`src/rtl/mult_seq_if.sv`:
```
// Operand/result bundle for the sequential signed multiplier.
// The initiator drives the operand signals; the core drives ack, the result signals and dbg_state.
interface mult_seq_if #(
  parameter int DATA_W = 16
);
  // req/ack: the initiator holds req high with stable operands and parity.
  // The core samples them on one rising edge while idle and answers with a single-cycle ack.
  // result_rdy is a single-cycle pulse marking result, result_parity and arg_parity_error as valid.
  logic                  req;
  logic [DATA_W-1:0]     arg_a;
  logic                  arg_a_parity;
  logic [DATA_W-1:0]     arg_b;
  logic                  arg_b_parity;
  logic                  ack;
  logic [2*DATA_W-1:0]   result;
  logic                  result_parity;
  logic                  result_rdy;
  logic                  arg_parity_error;
  logic [1:0]            dbg_state;

  modport master (
    output req, arg_a, arg_a_parity, arg_b, arg_b_parity,
    input  ack, result, result_parity, result_rdy, arg_parity_error, dbg_state
  );

  modport slave (
    input  req, arg_a, arg_a_parity, arg_b, arg_b_parity,
    output ack, result, result_parity, result_rdy, arg_parity_error, dbg_state
  );
endinterface

```
`src/rtl/mult_seq_core.sv`:
```
// Sequential signed multiplier with parity-checked operands.
// The datapath is a radix-2 shift-add over operand magnitudes, with the sign applied at the end.
module mult_seq_core #(
  parameter int DATA_W = 16,
  parameter int CNT_W  = 5
) (
  input  logic           clk,
  input  logic           rst_n,
  mult_seq_if.slave      bus
);

  typedef enum logic [1:0] {
    IDLE = 2'd0,
    CALC = 2'd1,
    ERR  = 2'd2,
    DONE = 2'd3
  } state_t;

  localparam logic [CNT_W-1:0] LAST_ITER = CNT_W'(DATA_W - 1);

  state_t               state, state_next;
  logic                 capture_en, iter_en, done_en, err_en;
  logic                 par_ok;

  logic                 sign_q;
  logic [2*DATA_W-1:0]  mcand;
  logic [DATA_W:0]      mplier;
  logic [2*DATA_W-1:0]  acc;
  logic [CNT_W-1:0]     count;

  logic [DATA_W:0]      a_ext, b_ext, a_mag, b_mag;
  logic [2*DATA_W-1:0]  signed_prod;

  logic                 ack_q, result_rdy_q, result_parity_q, arg_parity_error_q;
  logic [2*DATA_W-1:0]  result_q;

  // One extra bit so that the magnitude of the most negative operand is representable.
  assign a_ext = {bus.arg_a[DATA_W-1], bus.arg_a};
  assign b_ext = {bus.arg_b[DATA_W-1], bus.arg_b};
  assign a_mag = a_ext[DATA_W] ? (~a_ext + (DATA_W+1)'(1)) : a_ext;
  assign b_mag = b_ext[DATA_W] ? (~b_ext + (DATA_W+1)'(1)) : b_ext;

  assign par_ok = (bus.arg_a_parity == ^bus.arg_a) && (bus.arg_b_parity == ^bus.arg_b);

  assign signed_prod = sign_q ? (~acc + (2*DATA_W)'(1)) : acc;

  always_ff @(posedge clk or negedge rst_n) begin
    if (!rst_n) begin
      state <= IDLE;
    end else begin
      state <= state_next;
    end
  end

  always_comb begin
    state_next = state;
    capture_en = 1'b0;
    iter_en    = 1'b0;
    done_en    = 1'b0;
    err_en     = 1'b0;
    case (state)
      IDLE: begin
        if (bus.req) begin
          capture_en = 1'b1;
          state_next = par_ok ? CALC : ERR;
        end
      end
      CALC: begin
        iter_en = 1'b1;
        if (count == LAST_ITER) begin
          state_next = DONE;
        end
      end
      DONE: begin
        done_en    = 1'b1;
        state_next = IDLE;
      end
      ERR: begin
        err_en     = 1'b1;
        state_next = IDLE;
      end
      default: state_next = IDLE;
    endcase
  end

  always_ff @(posedge clk or negedge rst_n) begin
    if (!rst_n) begin
      sign_q             <= 1'b0;
      mcand              <= '0;
      mplier             <= '0;
      acc                <= '0;
      count              <= '0;
      ack_q              <= 1'b0;
      result_rdy_q       <= 1'b0;
      result_q           <= '0;
      result_parity_q    <= 1'b0;
      arg_parity_error_q <= 1'b0;
    end else begin
      ack_q        <= capture_en;
      result_rdy_q <= done_en | err_en;

      if (capture_en) begin
        sign_q <= bus.arg_a[DATA_W-1] ^ bus.arg_b[DATA_W-1];
        mcand  <= {{(DATA_W-1){1'b0}}, a_mag};
        mplier <= b_mag;
        acc    <= '0;
        count  <= '0;
      end

      if (iter_en) begin
        if (mplier[0]) begin
          acc <= acc + mcand;
        end
        mcand  <= mcand << 1;
        mplier <= mplier >> 1;
        count  <= count + CNT_W'(1);
      end

      if (done_en) begin
        result_q           <= signed_prod;
        result_parity_q    <= ^signed_prod;
        arg_parity_error_q <= 1'b0;
      end

      if (err_en) begin
        result_q           <= '0;
        result_parity_q    <= 1'b0;
        arg_parity_error_q <= 1'b1;
      end
    end
  end

  assign bus.ack              = ack_q;
  assign bus.result_rdy       = result_rdy_q;
  assign bus.result           = result_q;
  assign bus.result_parity    = result_parity_q;
  assign bus.arg_parity_error = arg_parity_error_q;
  assign bus.dbg_state        = state;

endmodule

```
`src/flat_wrapper.sv`:
```
// flat-port wrapper written by rule: the top's interface ports become plain ports
module mult_seq_core_flat 
#(
  parameter int DATA_W = 16,
  parameter int CNT_W  = 5
)
  (clk, rst_n, bus_req, bus_arg_a, bus_arg_a_parity, bus_arg_b, bus_arg_b_parity, bus_ack, bus_result, bus_result_parity, bus_result_rdy, bus_arg_parity_error, bus_dbg_state);
  mult_seq_if #(.DATA_W(DATA_W)) bus_i ();
  input  logic clk;
  input  logic rst_n;
  input wire logic [$bits(bus_i.req)-1:0] bus_req;
  input wire logic [$bits(bus_i.arg_a)-1:0] bus_arg_a;
  input wire logic [$bits(bus_i.arg_a_parity)-1:0] bus_arg_a_parity;
  input wire logic [$bits(bus_i.arg_b)-1:0] bus_arg_b;
  input wire logic [$bits(bus_i.arg_b_parity)-1:0] bus_arg_b_parity;
  output wire logic [$bits(bus_i.ack)-1:0] bus_ack;
  output wire logic [$bits(bus_i.result)-1:0] bus_result;
  output wire logic [$bits(bus_i.result_parity)-1:0] bus_result_parity;
  output wire logic [$bits(bus_i.result_rdy)-1:0] bus_result_rdy;
  output wire logic [$bits(bus_i.arg_parity_error)-1:0] bus_arg_parity_error;
  output wire logic [$bits(bus_i.dbg_state)-1:0] bus_dbg_state;
  assign bus_i.req = bus_req;
  assign bus_i.arg_a = bus_arg_a;
  assign bus_i.arg_a_parity = bus_arg_a_parity;
  assign bus_i.arg_b = bus_arg_b;
  assign bus_i.arg_b_parity = bus_arg_b_parity;
  assign bus_ack = bus_i.ack;
  assign bus_result = bus_i.result;
  assign bus_result_parity = bus_i.result_parity;
  assign bus_result_rdy = bus_i.result_rdy;
  assign bus_arg_parity_error = bus_i.arg_parity_error;
  assign bus_dbg_state = bus_i.dbg_state;
  mult_seq_core #(.DATA_W(DATA_W), .CNT_W(CNT_W)) u_core (.clk(clk), .rst_n(rst_n), .bus(bus_i));
endmodule
```
`config.mk`:
```
export PLATFORM = asap7
export DESIGN_NAME = mult_seq_core_flat
export DESIGN_NICKNAME = d
export VERILOG_FILES = /design/src/rtl/mult_seq_if.sv /design/src/rtl/mult_seq_core.sv /design/src/flat_wrapper.sv
export SDC_FILE = /design/constraint.sdc
export NUM_CORES = 1
export LEC_CHECK = 0
export ABC_AREA = 1
export BUFFER_PORTS_ARGS = -buffer_cell BUFx2_ASAP7_75t_R
export CORE_MARGIN = 3
export CORE_UTILIZATION = 25
export CORNER = TC
export DETAILED_ROUTE_END_ITERATION = 8
export HOLD_SLACK_MARGIN = 2.0
export SLEW_MARGIN = 20
export SYNTH_ARGS = -nofsm -noshare
export SYNTH_HDL_FRONTEND = slang
export SYNTH_SLANG_ARGS = --single-unit
```
`constraint.sdc`:
```
# times in ps, capacitances in fF
create_clock -name clk -period 380 [get_ports clk]
set_input_delay 0 -clock clk [delete_from_list [all_inputs] [get_ports clk]]
set_output_delay 0 -clock clk [all_outputs]
set_load 1 [all_outputs]
```
Word-level counts from Yosys, hierarchy flattened
Cells that the tools add are included.
- flip-flop bits (word level): 125
- latch bits: 0
- memory bits (writable): 0
- memory bits (read-only): 0
- output and inout bits: 38
- logic and storage cells: 65
- memories: 0
- $add $sub $neg: 5
- multipliers: 0
- div/mod/pow operators: 0
- magnitude comparators: 0
- eq/ne operators: 8
- shifts and indexed selects: 0
- mux-type cells: 27
- bitwise gates (word level): 5
- reductions and logical operators: 9
- operator list (operator ; number):
    32-bit 2-to-1 mux ; 8
    17-bit 2-to-1 mux ; 4
    17-bit by 1-bit adder with 17-bit output (second input constant) ; 2
    17-bit NOT ; 2
    32-bit by 1-bit adder with 32-bit output (second input constant) ; 1
    32-bit adder ; 1
    32-bit NOT ; 1
    16-bit XOR reduction ; 2
    32-bit XOR reduction ; 1
    5-bit 2-to-1 mux ; 2
    1-bit 2-to-1 mux ; 9
    2-bit 2-to-1 mux ; 3
    2-bit one-hot mux with 3 select lines ; 1
    5-bit by 1-bit adder with 5-bit output (second input constant) ; 1
    5-bit by 4-bit equality test with 1-bit output (second input constant) ; 1
    2-bit equality test (second input constant) ; 2
    2-bit nonzero test ; 2
    1-bit equality test ; 2
    2-bit by 1-bit equality test with 1-bit output (second input constant) ; 1
    2-bit logical NOT ; 1
    2-bit by 1-bit != test with 1-bit output (second input constant) ; 1
    2-bit != test (second input constant) ; 1
    2-bit AND reduction ; 1
    2-bit OR reduction ; 1
    3 further kinds ; 3

Longest topological paths before layout
Gate-level depths: netlist (run 1).
- word-level depth: 6
- gate-level depth with buffers: 17

Worst setup path before layout (run 1)
Ideal clock, no wire load.
- path kind: register to register
- start: register u_core.acc[0]
- end: register u_core.acc[22]
- library setup time: 24.7 ps
- data arrival time: 391.8 ps
- path slack: -36.5 ps
- stages on the path, launching flop included: 18
- period minus slack after synthesis: 416.5 ps
- path through: DFFASRHQNx1 > BUFx6f > INVx1 > NAND2x1 > INVx1 > FAx1 > OR3x1 > NAND2x1 > INVx1 > NAND2x1 > AND3x1 > NOR2x1 > NOR2x1 > NOR2x1 > INVx1 > AO21x1 > XNOR2x2 > OAI22x1
- word-level cells in the longest chain between the ends: 3
- RTL lines (item ; RTL line ; text):
    from (decl) ; mult_seq_core.sv:28 ; logic [2*DATA_W-1:0] acc;
    from (signal assigned) ; mult_seq_core.sv:112 ; acc <= acc + mcand;
    32-bit adder ; mult_seq_core.sv:112 ;
    32-bit 2-to-1 mux ; mult_seq_core.sv:111 ; if (mplier[0]) begin
    32-bit 2-to-1 mux ; mult_seq_core.sv:110 ; if (iter_en) begin
Every way passes these cells.
A chain may end at the register's enable or synchronous reset.

Worst setup path in the final report (run 1)
- start: register u_core.acc[0]
- end: register u_core.result_parity_q (netlist: u_core.bus.result_parity)
- word-level cells in the longest chain between the ends: 6
- RTL lines (item ; RTL line ; text):
    32-bit NOT ; mult_seq_core.sv:45 ; assign signed_prod = sign_q ? (~acc + (2*DATA_W)'(1)) : acc;
    32-bit by 1-bit adder with 32-bit output ; mult_seq_core.sv:45 ;
    32-bit 2-to-1 mux (*) ; mult_seq_core.sv:45 ;
    32-bit XOR reduction (*) ; mult_seq_core.sv:121 ; result_parity_q <= ^signed_prod;
    1-bit 2-to-1 mux (*) ; mult_seq_core.sv:119 ; if (done_en) begin
    1-bit 2-to-1 mux (*) ; mult_seq_core.sv:125 ; if (err_en) begin
    to (signal assigned) ; mult_seq_core.sv:121 ;
    to (decl) ; mult_seq_core.sv:34 ; logic ack_q, result_rdy_q, result_parity_q, arg_parity_error_q;
Every way passes the cells marked *; elsewhere a longest branch is shown, timed or not. The select of a mux whose other input is x is not followed.

==> qor.csv, run 1 <==
metric,value,unit
crit-path max FO,5,
Final WS setup,-36.31,ps
R2R cell count,16,
H-tree levels,4,
Post-synth top flop,DFFASRHQNx1,
number of global-route vias before repair,11380,
Synth top area share,29.60,%
area of the core,625.1,µm²
cts bufs inserted,17,
post-synth cell types,42,
max-cap violations,0,
Worst-Margin Slew,202.4,ps
RSZ-0062 raised after global routing,yes,
dominant cell by count in the synthesized netlist,INVx1,
TritonCTS sink count,124,
crit path kind,reg2reg,
Post-Route Skew,8.041,ps
Post-Place Setup Slack,-35.42,ps
Post-Syn Area,158.8,µm²
drt wl/cell,1.993,µm
DRC viols,0,
die width,31.20,µm
IO Port Bufs,74,
Final #Nets,1704,
Gate Count Post-Synth,1239,
Synth Warn #,1,
wire length of the first global-routing pass,5934,µm
Placed Instances,1768,
Pre-antenna DRT Iters,6,
Fin Setup TNS,-237.2,ps
routed wire length,3803,µm
outcome,"complete, but fails checks",
asr flop ratio synth,100.0,%
CP required,432,ps
Crit path largest cell delay,59,ps
Starting Density,25.41,%
gp weighted congestion,0.5740,
CTS tree,built,
crit-path cells,BUFx6f > NAND2x2 > OAI21x1 > BUFx6f > NAND3x2 > NOR2x2 > NAND3x2 > NAND2x2 > XOR2x2 > NAND2x1 > AOI21x1 > NOR2x1 > NAND2x1 > AOI21x1 > NOR2x1 > OAI21x1,
post-route minimum period,416.3,ps
Die Y,31.20,µm
FF-to-FF Start,u_core.acc[0],
"Clk Latency, worst-skew pair",81,ps
Total Routing Usage GR,4.741,%
final setup vio count,13,
"slowest stage cell, crit path",DFFASRHQNx1,
Max-slew headroom,36.75,%
min-delay worst type,in2async,
root buffer cell,BUFx8,
Final Hold Viols,0,
pin count of the biggest net entering global routing,76,
synthesis-to-layout area growth,27.51,%
worst r2r dst,u_core.bus.result_parity,
layout cell share with drive strength beyond 1,38.58,%
Post-Syn Area per Cell,0.1282,µm²
DR vias/cell,6.338,
top post-synthesis cells by count,"185 x INVx1, 126 x XOR2x2, 124 x DFFASRHQNx1",
Core Rows,92,
Clock Path Buffers,2,
fin crit share,109.6,%
max-slew violation count,0,
Synth Register Bits,124,
"Seq/Total Area, Yosys",29.60,%
drt initial violations,178,
top post-synthesis cells by area,"DFFASRHQNx1 30%, XOR2x2 13%, NOR2x1 6.5%, NAND2x1 5.9%, AO21x1 5.3%",
post-synth top area cell,DFFASRHQNx1,
crit end category,register,
DR vias,12090,
r2r setup slk,-36,ps
post-DP HPWL,3079,µm
fmax,2402,MHz
total grt overflow,0,
post-route ant nets,0,
crit path launch type,register,
Post-Layout Cell Count,1908,
CP arrival,468,ps
clock slew at reported path FFs,12,ps
violated checks,setup timing,
I/O pins,75,
antenna diode count,0,
die area,973.6,µm²
hold slack,4.371,ps
-- routing by layer --
| layer | track usage [%] | routed length [µm] |
|---|---|---|
| M2 | 10.82 | 1539 |
| M3 | 9.624 | 1854 |
| M4 | 1.751 | 356 |
| M5 | 0.7693 | 53 |
| M6 | 0 | 0 |
| M7 | 0 | 0 |
-- area by class of cell --
| type | count | area [µm²] |
|---|---|---|
| tap | 231 | 6.736 |
| clock buffer | 27 | 6.896 |
| inverter | 187 | 8.442 |
| multi-input combinational | 862 | 98.84 |
| clock inverter | 3 | 0.2479 |
| sequential | 124 | 47.01 |
| tie | 124 | 5.424 |
| timing repair buffer | 350 | 28.90 |
| fill | 2839 | 422.6 |
-- per-stage QoR --
stage          util, %  cell area [µm²]
6_report         32.39            202.5
5_1_grt          32.39            202.5
4_1_cts          32.24            201.5
3_5_place_dp     29.77            186.1
3_3_place_gp     29.77            186.1
2_1_floorplan        -            164.3
-- how the worst max path moves through the flow --
| stage | startpoint | to | slack, ps |
|---|---|---|---|
| after detailed placement | u_core.acc[0] | u_core.bus.result_parity | -35 |
| after global placement | u_core.acc[0] | u_core.bus.result_parity | -30 |
| after global routing | u_core.acc[0] | u_core.bus.result_parity | -52 |
| after floorplan | u_core.acc[0] | u_core.acc[22] | -23 |
| final | u_core.acc[0] | u_core.bus.result_parity | -36 |
| after CTS | u_core.acc[0] | u_core.bus.result_parity | -36 |
-- layout by cell type (no fill, tap or decap), types with 43 or more instances in the layout --
cell         Yosys  final
XOR2x2         126    126
NOR2x1         118    117
AO21x1          97     95
AO32x1          43     43
OAI21x1         51     51
AND2x2          68     68
TIEHIx1          1    124
BUFx3            8    172
DFFASRHQNx1    124    124
BUFx2           49    169
INVx1          185    177
NAND2x1        107    100
-- critical path: cells and delay by family, from the launching register on --
family / cells / cell delay, ps
buf+inv: 2 / 52
xor+xnor: 1 / 36
simple gates: 9 / 173
compound gates: 4 / 65
flops: 1 / 59
-- what timing repair did --
action / CTS / global route
setup buffers: 11 / 6
hold buffers: 93 / 0
endpoints found under the hold margin: 87 / 0
setup endpoints to repair: 14 / 19
pin swaps: 23 / 30
gates resized for setup: 13 / 6
-- registers in the layout (all words and copies together), names as in the netlist --
signal	flops
u_core.bus.ack	1
u_core.bus.result_parity	1
u_core.sign_q	1
u_core.acc	32
u_core.bus.result_rdy	1
u_core.mplier	16
u_core.bus.arg_parity_error	1
u_core.bus.result	32
u_core.count	5
u_core.mcand	32
u_core.bus.dbg_state	2
-- logic make-up (layout without fill, tap and decap cells) --
kind of cell,after synthesis,in the layout,synth area share [%]
AO/OA/AOI/OAI,319,319,22.91
flip-flops,124,124,29.60
buffers and inverters,252,567,8.529
adder cells (fa/ha/maj),2,2,0.2112
AND/OR/NAND/NOR,380,380,22.37
XOR/XNOR,161,161,16.35
other,1,124,0.02754
Power of run 1 is not shown: default switching activity piles up to over one toggle a cycle in this logic, so the estimate is an artifact.
==> run 2: changes to the inputs <==
--- a/config.mk
+++ b/config.mk
@@ -6,7 +6,7 @@
 export NUM_CORES = 1
 export LEC_CHECK = 0
 export ABC_AREA = 1
-export BUFFER_PORTS_ARGS = -buffer_cell BUFx2_ASAP7_75t_R
+export BUFFER_PORTS_ARGS = -buffer_cell BUFx4_ASAP7_75t_R
 export CORE_MARGIN = 3
 export CORE_UTILIZATION = 25
 export CORNER = TC
==> run 2 against run 1 <==
Non-clock buffer count shrank 10; critical path depth shrank 1; first-iteration DRC count grew 17%; the flow still finishes with violations (setup timing).
==> qor.csv, run 2 (same netlist as run 1, synthesis figures left out) <==
metric,value,unit,change
"delay-heaviest family, CP",XOR/XNOR gates,,was simple AND/OR/NAND/NOR gates
WHS Endpoint,u_core.mcand[0],,
crit-path max FO,3,,was 5
crit path launch type,register,,unchanged
RSZ-0062 raised after global routing,yes,,unchanged
crit-path cells,BUFx3 > NAND2x1 > NOR2x1 > BUFx3 > AOI21x1 > XOR2x2 > XOR2x1 > XOR2x2 > XOR2x2 > NOR2x1 > OAI21x1 > NAND2x1 > AOI21x1 > NOR2x1 > OAI21x1,,was BUFx6f > NAND2x2 > OAI21x1 > BUFx6f > NAND3x2 > NOR2x2 > NAND3x2 > NAND2x2 > XOR2x2 > NAND2x1 > AOI21x1 > NOR2x1 > NAND2x1 > AOI21x1 > NOR2x1 > OAI21x1
Worst-Margin Slew,198.7,ps,was 202.4 ps
root buffer cell,BUFx8,,unchanged
Total Routing Usage GR,4.744,%,was 4.741%
total grt overflow,0,,unchanged
R2R cell count,15,,was 16
Fillers,2849,,was 2839
Hold Crit Start,bus_arg_a[0],,
Crit path largest cell delay,70,ps,was 59 ps
"Core Util, Final",32.60,%,was 32.39%
drt wl/cell,1.987,µm,was 1.993 µm
routed wire length,3773,µm,was 3803 µm
CP arrival,466,ps,was 468 ps
multi-input logic area,98.63,µm²,was 98.84 µm²
Clock Path Buffers,2,,unchanged
min-delay worst type,in2reg,,was in2async
worst path bufs/invs,2,,unchanged
DRC viols,0,,unchanged
die width,31.20,µm,unchanged
outcome,"complete, but fails checks",,unchanged
Final #Nets,1694,,was 1704
r2r setup slk,-33,ps,was -36 ps
"commonest non-fill, non-tap cells in the layout","176 x INVx1, 175 x BUFx3, 126 x XOR2x2",,"was 177 x INVx1, 172 x BUFx3, 169 x BUFx2"
antenna diode count,0,,unchanged
pin count of the biggest net entering global routing,76,,unchanged
fin area,203.8,µm²,was 202.5 µm²
crit path kind,reg2reg,,unchanged
register area,47.01,µm²,unchanged
fmax,2421,MHz,was 2402 MHz
cts bufs inserted,17,,unchanged
post-DP HPWL,3043,µm,was 3079 µm
Placed Area,188.4,µm²,was 186.1 µm²
Max-slew headroom,37.90,%,was 36.75%
Die Y,31.20,µm,unchanged
Starting Density,25.41,%,unchanged
violated checks,setup timing,,unchanged
FF-to-FF Start,u_core.acc[4],,was u_core.acc[0]
Pre-antenna DRT Iters,5,,was 6
hold depth,5,,
"Clk Latency, worst-skew pair",80,ps,was 81 ps
CTS tree,built,,unchanged
fin crit share,108.7,%,was 109.6%
TritonCTS sink count,124,,unchanged
post-route ant nets,0,,unchanged
die area,973.6,µm²,unchanged
drt initial violations,209,,was 178
synthesis-to-layout area growth,28.31,%,was 27.51%
DR vias/cell,6.312,,was 6.338
crit end category,register,,unchanged
Core Rows,92,,unchanged
max-cap violations,0,,unchanged
H-tree levels,4,,unchanged
Final Hold Viols,0,,unchanged
DR vias,11990,,was 12090
worst r2r dst,u_core.bus.result_parity,,unchanged
Post-Route Skew,7.530,ps,was 8.041 ps
IO Port Bufs,74,,unchanged
CP required,433,ps,was 432 ps
layout cell share with drive strength beyond 1,38.01,%,was 38.58%
I/O pins,75,,unchanged
area of the core,625.1,µm²,unchanged
gp weighted congestion,0.5719,,was 0.5740
number of global-route vias before repair,11300,,was 11380
max-slew violation count,0,,unchanged
"slowest stage cell, crit path",DFFASRHQNx1,,unchanged
post-route minimum period,413.1,ps,was 416.3 ps
wire length of the first global-routing pass,5921,µm,was 5934 µm
"most common cell after layout, fill and taps aside",INVx1,,unchanged
final setup vio count,12,,was 13
clock slew at reported path FFs,12,ps,about the same
Final WS setup,-33.07,ps,was -36.31 ps
-- run 2: stage by stage --
step / hold WS, ps / instances / worst slack [ps] / TNS (ps)
after floorplan: -21.16 / 1362 / -23.39 / -51.43
after global placement: 32.24 / 1769 / -30.41 / -180.5
after detailed placement: 33.58 / 1769 / -32.03 / -176.1
after CTS: 2.486 / 1890 / -29.90 / -127.6
after global routing: 3.395 / 1899 / -50.14 / -306.0
final: 6.458 / 1899 / -33.07 / -109.4
-- run 2: layout make-up --
type                       count  area share, %
clock inverter                 4         0.1574
tap                          231          3.306
clock buffer                  27          3.327
timing repair buffer         340          14.94
tie                          124          2.662
sequential                   124          23.07
multi-input combinational    862          48.41
inverter                     187          4.129
-- run 2: worst max path at each step --
stage | from | to | slack [ps] | depth (start not counted)
3_5_place_dp | u_core.acc[6] | u_core.bus.result_parity | -32 | 14
3_3_place_gp | u_core.acc[0] | u_core.bus.result_parity | -30 | 16
2_1_floorplan | u_core.acc[0] | u_core.acc[22] | -23 | 17
5_1_grt | u_core.acc[0] | u_core.bus.result_parity | -50 | 17
6_report | u_core.acc[4] | u_core.bus.result_parity | -33 | 15
4_1_cts | u_core.acc[0] | u_core.bus.result_parity | -30 | 15
-- run 2: timing repair --
action,CTS,global route
endpoints found under the setup margin,11,18
hold buffers,79,0
endpoints found under the hold margin,109,0
pin swaps,23,12
setup buffers,12,11
-- run 2: worst register-to-register path, stage delays in order (launching register included) --
cell	delay (ps)
DFFASRHQNx1	70
BUFx3	31
NAND2x1	15
NOR2x1	20
BUFx3	24
AOI21x1	12
XOR2x2	34
XOR2x1	28
XOR2x2	31
XOR2x2	34
NOR2x1	15
OAI21x1	17
NAND2x1	14
AOI21x1	16
NOR2x1	13
OAI21x1	12
-- run 2: layer usage --
metal	vias to the layer above	GRT usage (%)	wire length, µm
M7	-	0	0
M6	0	0	0
M5	2	0.7450	48
M4	55	1.767	372
M3	506	9.440	1823
M2	6657	11.06	1529
M1	4766	-	-
Power of run 2 is left out for the same reason.
